==> src/rtl/uart_to_between.sv <==
// UART 8N1 receiver -> 4-entry FIFO -> 4-phase parallel link, with a running CRC-8 per packet.
// Build option: define CRC_APPEND_EN to send the CRC byte after every PKT_LEN data bytes.
`timescale 1ns/1ps
module uart_to_between #(
  parameter int CLKS_PER_BIT = 16,
  parameter int PKT_LEN      = 4
) (
  input  logic       clk,
  input  logic       reset,
  input  logic       rx,
  input  logic       trecieve,
  output logic [7:0] tdata,
  output logic       tsent,
  output logic       frame_err,
  output logic       overflow,
  output logic [7:0] crc
);

  localparam int CNT_W = $clog2(CLKS_PER_BIT);
  localparam logic [CNT_W-1:0] BIT_LAST  = CNT_W'(CLKS_PER_BIT - 1);
  localparam logic [CNT_W-1:0] HALF_LAST = CNT_W'(CLKS_PER_BIT / 2 - 1);
  localparam logic [7:0]       PKT_LAST  = 8'(PKT_LEN);

  typedef enum logic [1:0] {R_IDLE, R_START, R_DATA, R_STOP} rx_state_t;
  typedef enum logic [1:0] {T_IDLE, T_SEND, T_RELEASE}       tx_state_t;

  // CRC-8, polynomial 0x07, MSB first, one byte per call.
  function automatic logic [7:0] crc8_byte(input logic [7:0] c, input logic [7:0] d);
    logic [7:0] r;
    r = c ^ d;
    for (int i = 0; i < 8; i++) begin
      r = r[7] ? ({r[6:0], 1'b0} ^ 8'h07) : {r[6:0], 1'b0};
    end
    return r;
  endfunction

  logic             rx_s1_q, rx_s2_q, rx_prev_q;
  rx_state_t        rx_state_q, rx_state_d;
  logic [CNT_W-1:0] bit_cnt_q, bit_cnt_d;
  logic [2:0]       bit_idx_q, bit_idx_d;
  logic [7:0]       shift_q, shift_d;
  logic             frame_err_q, frame_err_d;
  logic             push;

  logic [7:0]       buf_mem [4];
  logic [1:0]       wr_ptr_q, wr_ptr_d, rd_ptr_q, rd_ptr_d;
  logic [2:0]       count_q, count_d;
  logic             overflow_q, overflow_d;
  logic             full, empty, do_push, pop;

  tx_state_t        tx_state_q, tx_state_d;
  logic [7:0]       tdata_q, tdata_d;
  logic             tsent_q, tsent_d;
  logic             is_crc_q, is_crc_d;
  logic [7:0]       crc_q, crc_d;
  logic [7:0]       byte_cnt_q, byte_cnt_d;
  logic             crc_due;

  // Receiver: start-bit detect, mid-bit sampling, stop-bit validation.
  always_comb begin
    // NOTE: every always_comb output gets a default first so no path leaves it unassigned (no latch).
    rx_state_d  = rx_state_q;
    bit_cnt_d   = bit_cnt_q;
    bit_idx_d   = bit_idx_q;
    shift_d     = shift_q;
    frame_err_d = frame_err_q;
    push        = 1'b0;
    unique case (rx_state_q)
      R_IDLE: begin
        if (rx_prev_q && !rx_s2_q) begin
          rx_state_d = R_START;
          bit_cnt_d  = '0;
        end
      end
      R_START: begin
        if (bit_cnt_q == HALF_LAST) begin
          bit_cnt_d  = '0;
          bit_idx_d  = '0;
          rx_state_d = rx_s2_q ? R_IDLE : R_DATA;
        end else begin
          bit_cnt_d = bit_cnt_q + 1'b1;
        end
      end
      R_DATA: begin
        if (bit_cnt_q == BIT_LAST) begin
          bit_cnt_d = '0;
          shift_d   = {rx_s2_q, shift_q[7:1]};
          bit_idx_d = bit_idx_q + 1'b1;
          if (bit_idx_q == 3'd7) rx_state_d = R_STOP;
        end else begin
          bit_cnt_d = bit_cnt_q + 1'b1;
        end
      end
      R_STOP: begin
        if (bit_cnt_q == BIT_LAST) begin
          bit_cnt_d  = '0;
          rx_state_d = R_IDLE;
          if (rx_s2_q) push        = 1'b1;
          else         frame_err_d = 1'b1;
        end else begin
          bit_cnt_d = bit_cnt_q + 1'b1;
        end
      end
      default: rx_state_d = R_IDLE;
    endcase
  end

  // A push into a full FIFO survives only when the same cycle frees a slot.
  always_comb begin
    full       = (count_q == 3'd4);
    empty      = (count_q == 3'd0);
    do_push    = push && (!full || pop);
    overflow_d = overflow_q | (push && full && !pop);
    wr_ptr_d   = do_push ? wr_ptr_q + 2'd1 : wr_ptr_q;
    rd_ptr_d   = pop     ? rd_ptr_q + 2'd1 : rd_ptr_q;
    count_d    = count_q;
    if (do_push && !pop)      count_d = count_q + 3'd1;
    else if (!do_push && pop) count_d = count_q - 3'd1;
  end

  // Transmit side: 4-phase handshake, CRC folded in once the receiver acknowledges.
  always_comb begin
    tx_state_d = tx_state_q;
    tdata_d    = tdata_q;
    is_crc_d   = is_crc_q;
    crc_d      = crc_q;
    byte_cnt_d = byte_cnt_q;
    pop        = 1'b0;
`ifdef CRC_APPEND_EN
    crc_due    = (byte_cnt_q == PKT_LAST);
`else
    crc_due    = 1'b0;
`endif
    unique case (tx_state_q)
      T_IDLE: begin
        if (crc_due) begin
          tdata_d    = crc_q;
          is_crc_d   = 1'b1;
          tx_state_d = T_SEND;
        end else if (!empty) begin
          tdata_d    = buf_mem[rd_ptr_q];
          pop        = 1'b1;
          is_crc_d   = 1'b0;
          tx_state_d = T_SEND;
        end
      end
      T_SEND: begin
        if (trecieve) begin
          tx_state_d = T_RELEASE;
          if (!is_crc_q) begin
            crc_d      = crc8_byte(crc_q, tdata_q);
            byte_cnt_d = byte_cnt_q + 8'd1;
          end
        end
      end
      T_RELEASE: begin
        if (!trecieve) begin
          tx_state_d = T_IDLE;
`ifdef CRC_APPEND_EN
          if (is_crc_q) begin
`else
          if (byte_cnt_q == PKT_LAST) begin
`endif
            crc_d      = 8'h00;
            byte_cnt_d = 8'd0;
          end
        end
      end
      default: tx_state_d = T_IDLE;
    endcase
    tsent_d = (tx_state_d == T_SEND);
  end

  // NOTE: sequential state uses non-blocking assignments so every flop samples pre-edge values.
  always_ff @(posedge clk) begin
    if (reset) begin
      rx_s1_q     <= 1'b1;
      rx_s2_q     <= 1'b1;
      rx_prev_q   <= 1'b1;
      rx_state_q  <= R_IDLE;
      bit_cnt_q   <= '0;
      bit_idx_q   <= '0;
      shift_q     <= '0;
      frame_err_q <= 1'b0;
      wr_ptr_q    <= '0;
      rd_ptr_q    <= '0;
      count_q     <= '0;
      overflow_q  <= 1'b0;
      tx_state_q  <= T_IDLE;
      tdata_q     <= 8'h00;
      tsent_q     <= 1'b0;
      is_crc_q    <= 1'b0;
      crc_q       <= 8'h00;
      byte_cnt_q  <= 8'd0;
    end else begin
      rx_s1_q     <= rx;
      rx_s2_q     <= rx_s1_q;
      rx_prev_q   <= rx_s2_q;
      rx_state_q  <= rx_state_d;
      bit_cnt_q   <= bit_cnt_d;
      bit_idx_q   <= bit_idx_d;
      shift_q     <= shift_d;
      frame_err_q <= frame_err_d;
      wr_ptr_q    <= wr_ptr_d;
      rd_ptr_q    <= rd_ptr_d;
      count_q     <= count_d;
      overflow_q  <= overflow_d;
      tx_state_q  <= tx_state_d;
      tdata_q     <= tdata_d;
      tsent_q     <= tsent_d;
      is_crc_q    <= is_crc_d;
      crc_q       <= crc_d;
      byte_cnt_q  <= byte_cnt_d;
    end
  end

  // NOTE: FIFO storage is not reset; the pointers and count alone define which entries are valid.
  always_ff @(posedge clk) begin
    if (do_push) buf_mem[wr_ptr_q] <= shift_q;
  end

  assign tdata     = tdata_q;
  assign tsent     = tsent_q;
  assign frame_err = frame_err_q;
  assign overflow  = overflow_q;
  assign crc       = crc_q;

endmodule

==> config.mk <==
export PLATFORM = asap7
export DESIGN_NAME = uart_to_between
export DESIGN_NICKNAME = d
export VERILOG_FILES = /design/src/rtl/uart_to_between.sv
export SDC_FILE = /design/constraint.sdc
export NUM_CORES = 1
export LEC_CHECK = 0
export BUFFER_PORTS_ARGS = -buffer_cell BUFx2_ASAP7_75t_R
export CELL_PAD_IN_SITES_DETAIL_PLACEMENT = 0
export CELL_PAD_IN_SITES_GLOBAL_PLACEMENT = 1
export CORE_MARGIN = 1.5
export CORE_UTILIZATION = 29
export CORNER = TC
export CTS_CLUSTER_SIZE = 8
export DETAILED_ROUTE_END_ITERATION = 7
export GPL_TIMING_DRIVEN = 0
export PLACE_DENSITY = 0.56
export SLEW_MARGIN = 20
export SYNTH_ARGS = -nofsm -noshare
export SYNTH_HDL_FRONTEND = slang
export SYNTH_SLANG_ARGS = --single-unit
==> constraint.sdc <==
# times in ps, capacitances in fF
create_clock -name clk -period 430 [get_ports clk]
set_clock_uncertainty 10 [all_clocks]
set_input_delay 21.5 -clock clk [delete_from_list [all_inputs] [get_ports clk]]
set_output_delay 21.5 -clock clk [all_outputs]
set_load 10 [all_outputs]
==> flow_metrics.py, run 1 <==
metrics = {
    "outcome": {
        "status": "finished, final reports clean",
    },
    "cells_and_area": {
        "fin_nets": 527,
        "layout_common_cells": "87 x DFFHQNx1, 58 x BUFx2, 53 x INVx1",
        "drive_above_1_share": 0.356,
        "final_common_cell": "DFFHQNx1",
        "diodes": 0,
        "area_growth_pct": 11.7,
    },
    "min_path": {
        "min_to": "rd_ptr_q[0]",
        "whs_path_depth": 4,
        "hold_start": "reset",
        "worst_hold_path_type": "input port to flop",
    },
    "worst_setup_path": {
        "cp.arrival_ps": 384,
        "worstPathRequired_ps": 475,
        "cp_slowest_cell": "DFFHQNx1",
        "critPathKind": "flop to flop",
        "cp_num_buf_inv": 3,
        "crit_chain": "OR3x1 > BUFx6f > OR3x2 > BUFx6f > OR4x1 > BUFx6f > NAND2x1 > OA21x2",
        "r2r_cells": 8,
        "max_stage_delay_ps": 74,
        "reg2reg_to": "buf_mem[1][3]",
        "start_kind": "flop",
        "rr_startpoint": "bit_cnt_q[0]",
        "cp_top_family": "simple AND/OR/NAND/NOR gates",
        "critPathCaptureType": "flop",
        "path_common_cell": "BUFx6f",
        "r2r_slack_ps": 91,
        "worstPathMaxFanout": 10,
    },
    "global_route": {
        "grt_use_m2": 0.109,
        "grt_util_m4": 0.0167,
        "grt_max_degree": 15,
        "grt_pass1_vias": 3725,
        "top_usage_layer": "M2",
        "grt_pass1_wl_mm": 1.88,
        "grt_use_m3": 0.0926,
        "grt-ovfl-total": 0,
        "grt_use_total": 0.0468,
    },
    "routing": {
        "drt-total-wl_mm": 1.19,
        "wl_m4_um": 57,
        "wl_m2_um": 541,
        "drtPass1Iterations": 3,
        "final_antenna_net_count": 0,
        "route.vias.total": 3974,
        "wl_m3_um": 576,
        "wl_per_cell_um": 1.87,
        "vias_per_cell": 6.25,
        "drtIter0Drc": 67,
        "drc": 0,
    },
    "sta": {
        "setup_viol": 0,
        "finalCriticalPeriod_ps": 339,
        "final_max_slew_viol_count": 0,
        "max_slew_margin": 0.706,
        "fmax_ghz": 2.95,
        "rsz0062_at_grt": "no",
        "final.period_utilization": 0.789,
        "hold_violations": 0,
        "timing.setup.tns_ps": 0,
        "worstMarginPinSlew_ps": 94.1,
    },
    "logic_synthesis": {
        "synth_flop_cell": "DFFHQNx1",
        "synth_area_um2": 63.1,
        "ys_ff_latch": 87,
        "synth_nets": 488,
        "ys_seq_area_frac": 0.402,
        "netlist_instances": 484,
        "ys_async_sr_fraction": 0,
        "synth.distinct_cells": 28,
        "yosysWarnings": 1,
        "synth_area_per_cell_um2": 0.130,
    },
    "die": {
        "start_util": 0.294,
        "fp-row-count": 54,
        "fp.dieH_um": 17.7,
        "coreArea_um2": 214,
        "io_pins": 23,
        "die_x_um": 17.7,
        "die_area_um2": 315,
    },
    "clock_network": {
        "tritoncts": "built",
        "cts_sinks": 87,
        "cts_setup_buffers": 0,
        "ctsHoldBuffers": 6,
        "clk_path_buf_depth": 2,
        "clkTransAtPathRegs_ps": 27,
        "cts_buffers": 9,
        "clk_latency_ps": 66,
        "htreeDepth": 3,
        "root_buffer": "BUFx4",
        "post_cts_resized": 0,
    },
    "placed_design": {
        "dp_hpwl_um": 898,
        "numPortBuffers": 22,
        "gp_congestion": 0.503,
    },
    "power_and_ir_drop": {
        "total_power_uw": 855,
        "irDropWorstVdd_mv": 3.91,
        "leakage_uw": 0.0687,
        "p_sw_uw": 305,
        "p_seq_frac": 0.350,
        "powerDensity_nw_per_um2": 12100,
        "clock_power_share": 0.210,
        "p_sw_frac": 0.357,
        "combPwrFrac": 0.440,
        "p_int_uw": 549,
    },
    "flow_run": {
        "drv_cap": 0,
    },
}
state kept, by name, summed over array words and instances, names as in the netlist:
| name | count |
|---|---|
| rx_state_q | 2 |
| rd_ptr_q | 2 |
| count_q | 3 |
| bit_cnt_q | 4 |
| rx_s2_q | 1 |
| bit_idx_q | 3 |
| rx_s1_q | 1 |
| rx_prev_q | 1 |
| shift_q | 8 |
| byte_cnt_q | 8 |
| tdata | 8 |
| frame_err | 1 |
| tsent | 1 |
| overflow | 1 |
| buf_mem | 32 |
| wr_ptr_q | 2 |
| crc | 8 |
| tx_state_q | 1 |
synthesized netlist by cell type (all sizes together), types with 5 or more instances:
cell    count  area share
XOR2        5       0.013
AND3       21       0.029
NOR2       16       0.022
AOI21      30       0.055
BUF        33       0.042
AOI211      6       0.017
INV        53       0.037
XNOR2      18       0.046
OA211      23       0.043
OR3        21       0.029
AND2       35       0.052
OA21       22       0.036
AO21       17       0.024
OR2         5      0.0069
OAI21      10       0.018
NAND2      52       0.072
DFFHQN     87        0.40
OR4        10       0.016
AND4       10       0.016
power groups by stage:
| stage | combinational, uW | sequential [uW] | clock [uW] |
|---|---|---|---|
| after floorplan | 329 | 308 | 0 |
| after global placement | 377 | 310 | 0 |
| after detailed placement | 378 | 310 | 0 |
| after CTS | 380 | 299 | 184 |
| after global routing | 392 | 301 | 191 |
| final | 376 | 299 | 179 |
kinds of logic after synthesis:
family | share of synthesized area
AND/OR/NAND/NOR | 0.253
flip-flops | 0.402
XOR/XNOR | 0.0585
AO/OA/AOI/OAI | 0.207
buffers and inverters | 0.0786
area by class of cell:
type	instances	area (um^2)
fillers	981	144
clock buffers	14	2.04
inverters	53	2.32
clock inverters	2	0.175
plain buffers	33	2.64
well taps	108	3.15
multi-input cells	311	32.7
flip-flops and latches	87	25.4
repair buffers	28	2.04
how the worst max path moves through the flow:
stage | start | end | slack [ps] | cells past startpoint
floorplan | bit_cnt_q[0] | buf_mem[1][2] | 111 | 8
global placement | bit_cnt_q[0] | buf_mem[1][1] | 94 | 8
detailed placement | bit_cnt_q[0] | buf_mem[1][1] | 93 | 8
CTS | bit_cnt_q[0] | buf_mem[1][1] | 92 | 8
global route | bit_cnt_q[0] | buf_mem[1][3] | 83 | 8
finish | bit_cnt_q[0] | buf_mem[1][3] | 91 | 8
worst register-to-register path: stages, from the launching register on:
cell      delay [ps]
DFFHQNx1          74
OR3x1             40
BUFx6f            23
OR3x2             43
BUFx6f            25
OR4x1             46
BUFx6f            26
NAND2x1           19
OA21x2            23
metal layers:
layer  vias to the layer above  share of wire
M7                           -              0
M6                           0              0
M5                           0          0.012
M4                          19          0.048
M3                         131           0.48
M2                        2136           0.46
M1                        1688              -
through the flow:
stage	cell area, um^2	worst slack [ps]	cells	hold WS [ps]	utilization
floorplan	63.1	111	484	13.4	-
global placement	67.8	94.1	614	36.4	0.317
detailed placement	67.8	93.2	614	36.5	0.317
CTS	70.5	91.7	636	4.89	0.329
global route	70.5	83.2	636	5.40	0.329
finish	70.5	90.7	636	7.33	0.329
(Power assumes the default switching activity.)
==> inputs of run 2 (changes only) <==
Settings changed: ABC_AREA from default to 1, PLACE_DENSITY 0.56 to 0.58.
Clock period 430 ps to 300 ps, I/O delays scaled along.
==> run 2 against run 1 <==
- routed wire length decreased by 5.1%
- core utilization increased by 0.32 points
- final cell count increased by 5.7%
- die area increased by 1.5%
- via count increased by 0.18%
- fmax increased by 17%
- combinational power increased by 69%
- sequential power increased by 47%
- register-to-register slack got worse by 82 ps
- critical path depth increased by 2
- global-route usage decreased by 0.24 points
- largest power group unchanged
- hold slack improved by 0.73 ps
==> flow_metrics.py, run 2 <==
metrics = {
    "routing": {
        "drtPass1Iterations": 2,
        "drc": 0,
        "final_antenna_net_count": 0,
        "wl_per_cell_um": 1.68,
        "wl_m2_um": 496,
        "drt-total-wl_mm": 1.13,
        "wl_m3_um": 569,
        "vias_per_cell": 5.92,
        "wl_m4_um": 37,
        "drtIter0Drc": 40,
        "route.vias.total": 3981,
    },
    "clock_network": {
        "clk_path_buf_depth": 2,
        "root_buffer": "BUFx4",
        "clk_latency_ps": 66,
        "cts_sinks": 87,
        "tritoncts": "built",
        "clkTransAtPathRegs_ps": 28,
        "cts_buffers": 9,
        "htreeDepth": 3,
    },
    "logic_synthesis": {
        "yosys.area.top_type": "DFFHQNx1",
        "yosysMostFrequentCell": "DFFHQNx1",
        "synth_common_cells": "87 x DFFHQNx1, 79 x INVx1, 60 x NOR2x1",
        "synth_area_per_cell_um2": 0.125,
        "synthTopCellsByArea": "DFFHQNx1 40%, OA21x2 8.9%, NOR2x1 8.2%, NAND2x1 5.9%, INVx1 5.4%",
        "synth_nets": 516,
        "synth_flop_cell": "DFFHQNx1",
        "synth.distinct_cells": 30,
        "synth_top_cell_area_share": 0.395,
        "ys_seq_area_frac": 0.395,
        "ys_ff_latch": 87,
        "netlist_instances": 512,
        "synth_area_um2": 64.2,
        "yosysWarnings": 1,
        "ys_async_sr_fraction": 0,
    },
    "cells_and_area": {
        "area_growth_pct": 12.0,
        "fin_nets": 563,
        "final_common_cell": "DFFHQNx1",
        "seqCellArea_um2": 25.4,
        "diodes": 0,
        "fin_cells": 672,
        "largest_register_ff_count": 32,
        "fillers": 1061,
        "drive_above_1_share": 0.342,
        "largest-register": "buf_mem",
        "multi_input_area_um2": 32.8,
        "layout_common_cells": "86 x DFFHQNx1, 79 x INVx1, 60 x NOR2x1",
    },
    "worst_setup_path": {
        "max_stage_delay_ps": 69,
        "start_kind": "flop",
        "worstPathMaxFanout": 10,
        "critPathKind": "flop to flop",
        "reg2reg_to": "wr_ptr_q[1]",
        "path_common_cell": "NOR2x2",
        "cp.arrival_ps": 337,
        "cp_slowest_cell": "DFFHQNx1",
        "critPathCaptureType": "flop",
        "cp_num_buf_inv": 2,
        "crit_chain": "NOR2x2 > NAND2x2 > NOR2x2 > NAND2x2 > NOR2x2 > AND3x1 > BUFx6f > BUFx12f > NOR2x1 > OA21x2",
        "rr_startpoint": "bit_cnt_q[0]",
        "cp_top_family": "simple AND/OR/NAND/NOR gates",
        "worstPathRequired_ps": 346,
        "r2r_slack_ps": 9,
        "r2r_cells": 10,
    },
    "flow_run": {
        "drv_cap": 0,
    },
    "power_and_ir_drop": {
        "powerDensity_nw_per_um2": 18000,
        "irDropWorstVdd_mv": 4.73,
        "leakage_uw": 0.0695,
    },
    "placed_design": {
        "gp_congestion": 0.505,
        "numPortBuffers": 22,
        "dp.cells": 642,
        "dp_hpwl_um": 865,
    },
    "global_route": {
        "grt-ovfl-total": 0,
        "grt_use_total": 0.0444,
        "grt_pass1_wl_mm": 1.83,
        "grt_pass1_vias": 3798,
        "grt_max_degree": 15,
    },
    "sta": {
        "max_slew_margin": 0.771,
        "timing.setup.tns_ps": 0,
        "final_max_slew_viol_count": 0,
        "hold_violations": 0,
        "final.period_utilization": 0.970,
        "fmax_ghz": 3.44,
        "finalCriticalPeriod_ps": 291,
        "worstMarginPinSlew_ps": 73.3,
        "setup_viol": 0,
    },
    "outcome": {
        "status": "finished, final reports clean",
    },
    "die": {
        "fp.dieH_um": 17.9,
        "io_pins": 23,
        "coreArea_um2": 217,
        "start_util": 0.297,
        "fp-row-count": 54,
        "die_x_um": 17.9,
        "die_area_um2": 320,
    },
    "min_path": {
        "whs_path_depth": 5,
        "worst_hold_path_type": "input port to flop",
        "hold_start": "rx",
        "min_to": "rx_s1_q",
    },
}
[run 2: worst max-delay path by stage]
stage	startpoint	to	slack, ps	cells past startpoint
final	bit_cnt_q[0]	wr_ptr_q[1]	9	10
after global routing	bit_cnt_q[0]	wr_ptr_q[1]	-0.7	10
after CTS	tx_state_q[1]	byte_cnt_q[0]	5	8
after detailed placement	bit_cnt_q[0]	wr_ptr_q[1]	-2	10
after global placement	bit_cnt_q[0]	wr_ptr_q[1]	-0.7	10
after floorplan	tsent	byte_cnt_q[2]	3	7
[run 2: report_power, final]
part / switching (uW) / internal (uW) / total [uW]
Combinational: 353 / 284 / 636
Sequential: 35.5 / 403 / 439
Clock: 122 / 96.8 / 219
Total: 510 / 784 / 1290
[run 2: layout make-up]
| class | count | share of cell area |
|---|---|---|
| multi-input combinational | 324 | 0.456 |
| sequential | 87 | 0.353 |
| inverter | 79 | 0.0480 |
| tap | 108 | 0.0438 |
| timing repair buffer | 36 | 0.0373 |
| buffer | 22 | 0.0371 |
| clock buffer | 13 | 0.0211 |
| clock inverter | 3 | 0.00385 |
[run 2: logic make-up after synthesis]
family | synth area share
xor gates and xnor gates | 0.0499
and+or+nand+nor | 0.229
buffers and inverters | 0.0951
DFF | 0.395
AOI/OAI and AO/OA | 0.231
[run 2: per-layer routing]
layer,GRT usage,vias to the layer above,part of all wire
M1,-,1721,-
M2,0.0987,2140,0.44
M3,0.0914,96,0.50
M4,0.0103,24,0.033
M5,0.0145,0,0.022
M6,0,0,0
M7,0,-,0
[run 2: repair_timing]
action                                  4_1_cts  5_1_grt
pin swaps                                     1        2
endpoints found under the hold margin        10        0
resized for setup                             0        3
endpoints found under the setup margin        1       15
setup buffers                                 1        3
hold buffers                                 10        0
[run 2: through the flow]
| step | setup slack [ps] | utilization | total power [uW] | hold slack [ps] | cell area, um^2 |
|---|---|---|---|---|---|
| floorplan | 2.59 | - | 1020 | 15.1 | 64.2 |
| global placement | -0.674 | 0.319 | 1080 | 31.3 | 69.0 |
| detailed placement | -2.44 | 0.319 | 1090 | 31.5 | 69.0 |
| CTS | 5.15 | 0.331 | 1300 | 5.60 | 71.6 |
| global route | -0.650 | 0.332 | 1340 | 4.36 | 71.9 |
| finish | 9.03 | 0.332 | 1290 | 8.06 | 71.9 |
[run 2: worst reg2reg max path, delay by kind of cell, from the launching register on]
kind | cells | stage delay (ps)
buffers and inverters | 2 | 46
flip-flops | 1 | 69
AND/OR/NAND/NOR | 7 | 135
AO/OA/AOI/OAI | 1 | 23
==> inputs of run 3 (changes only) <==
Settings changed: CTS_CLUSTER_DIAMETER from default to 25.
Clock period 300 ps to 260 ps, I/O delays scaled along.
==> run 3 against run 2 <==
- the flow now finishes with violations (negative setup slack)
- setup slack got worse by 24 ps
- global-route usage increased by 0.21 points
- sequential share of layout area decreased by 3.1 points
- non-clock buffer count grew 46
- clock power up 24%
- critical path depth is the same
- clock-buffer cell count rose by 2
- design area rose by 9.6%
==> flow_metrics.py, run 3 (synthesis gave the netlist of run 2 again) <==
metrics = {
    "outcome": {
        "status": "finished, violations left",
        "violations": "negative setup slack",
    },
    "min_path": {
        "hold_start": "rx",
        "worst_hold_path_type": "input port to flop",
    },
    "die": {
        "coreArea_um2": 217,
        "fp-row-count": 54,
        "die_area_um2": 320,
        "fp.dieH_um": 17.9,
        "die_x_um": 17.9,
        "io_pins": 23,
        "start_util": 0.297,
    },
    "routing": {
        "drt-total-wl_mm": 1.20,
        "drtPass1Iterations": 2,
        "final_antenna_net_count": 0,
        "wl_per_cell_um": 1.67,
        "drc": 0,
        "route.vias.total": 4207,
        "vias_per_cell": 5.86,
        "drtIter0Drc": 45,
        "wl_m2_um": 516,
        "wl_m4_um": 31,
        "wl_m3_um": 616,
    },
    "sta": {
        "rsz0062_at_grt": "yes",
        "finalCriticalPeriod_ps": 275,
        "setup_viol": 49,
        "worstMarginPinSlew_ps": 69.3,
        "fin_hold_ws_ps": 6.86,
        "final_max_slew_viol_count": 0,
        "final.period_utilization": 1.06,
        "max_slew_margin": 0.783,
        "timing.final.ws_setup_ps": -15.3,
        "fmax_ghz": 3.63,
        "hold_violations": 0,
    },
    "clock_network": {
        "clkTransAtPathRegs_ps": 27,
        "htreeDepth": 3,
        "cts_sinks": 87,
        "clk_latency_ps": 65,
        "tritoncts": "built",
        "root_buffer": "BUFx4",
        "cts_buffers": 9,
        "clk_path_buf_depth": 2,
    },
    "worst_setup_path": {
        "critPathKind": "flop to flop",
        "cp_top_family": "simple AND/OR/NAND/NOR gates",
        "worstPathMaxFanout": 5,
        "cp.arrival_ps": 317,
        "crit_path_start": "bit_cnt_q[1]",
        "max_stage_delay_ps": 66,
        "start_kind": "flop",
        "crit_chain": "NOR2x2 > NAND2x2 > BUFx3 > BUFx6f > INVx2 > AO21x1 > INVx1 > AO21x2 > OR3x1 > AOI21x1",
        "critPathCaptureType": "flop",
        "rr_startpoint": "bit_cnt_q[1]",
        "cp_num_buf_inv": 4,
        "cp_slowest_cell": "DFFHQNx1",
        "worstPathRequired_ps": 302,
    },
    "cells_and_area": {
        "diodes": 0,
        "area_growth_pct": 22.7,
        "design_area_um2": 78.8,
        "fin_nets": 609,
        "largest_register_ff_count": 32,
        "layout_common_cells": "85 x DFFHQNx1, 69 x INVx1, 56 x OA21x2",
        "fin_cells": 718,
        "drive_above_1_share": 0.449,
        "final_common_cell": "DFFHQNx1",
        "largest-register": "buf_mem",
    },
    "power_and_ir_drop": {
        "total_power_uw": 1560,
        "irDropWorstVdd_mv": 6.26,
        "leakage_uw": 0.0848,
        "powerDensity_nw_per_um2": 19800,
    },
    "global_route": {
        "grt_pass1_vias": 4062,
        "grt_use_total": 0.0465,
        "grt_max_degree": 14,
        "grt-ovfl-total": 0,
        "grt_pass1_wl_mm": 1.93,
    },
    "placed_design": {
        "dp_hpwl_um": 869,
        "dpl-instance-area_um2": 69.6,
        "gp_congestion": 0.520,
        "numPortBuffers": 22,
        "dp.cells": 642,
        "post-place-ws_ps": -39.7,
    },
    "flow_run": {
        "drv_cap": 0,
    },
}
-- run 3: cell type report --
type,count,area (um^2)
Clock inverter,1,0.0729
Sequential cell,87,25.4
Clock buffer,15,1.90
Timing Repair Buffer,83,7.65
Multi-Input combinational cell,324,34.2
Fill cell,1082,138
Tap cell,108,3.15
Buffer,21,2.76
Inverter,79,3.65
-- run 3: power by group --
part / internal [uW] / total, uW / switching, uW / leakage, uW
Clock: 136 / 271 / 135 / 0.00252
Combinational: 362 / 788 / 426 / 0.0633
Sequential: 466 / 503 / 37.2 / 0.0190
Total: 964 / 1560 / 599 / 0.0848
-- run 3: metrics by stage --
| step | utilization | TNS [ps] |
|---|---|---|
| final | 0.364 | -470 |
| after global routing | 0.364 | -1063 |
| after CTS | 0.353 | -492 |
| after detailed placement | 0.322 | -1412 |
| after global placement | 0.322 | -1369 |
| after floorplan | - | -421 |
-- run 3: worst paths after layout --
path	endpoint	slack, ps	depth (start not counted)
hold reg to reg	rx_s2_q	38	1
setup / recovery	bit_idx_q[2]	-15	10
setup reg to reg	bit_idx_q[2]	-15	10
hold / removal	rx_s1_q	7	5
-- run 3: metal layers --
layer | up-vias | GRT usage | part of all wire
M1 | 1813 | - | -
M4 | 24 | 0.00801 | 0.026
M6 | 0 | 0 | 0
M2 | 2286 | 0.100 | 0.43
M5 | 0 | 0.0179 | 0.028
M3 | 84 | 0.0988 | 0.51
M7 | - | 0 | 0
-- run 3: tightest hold or removal path: cells and delay by family --
kind / cells / cell delay (ps)
AND/OR/NAND/NOR: 1 / 21
buffers and inverters: 4 / 66
-- run 3: repair_timing --
| action | 4_1_cts | 5_1_grt |
|---|---|---|
| resized for setup | 18 | 23 |
| hold buffers | 10 | 0 |
| setup endpoints to repair | 70 | 67 |
| pin swaps | 23 | 18 |
| hold endpoints to repair | 12 | 0 |
| setup buffers | 31 | 15 |
| gates cloned | 5 | 0 |
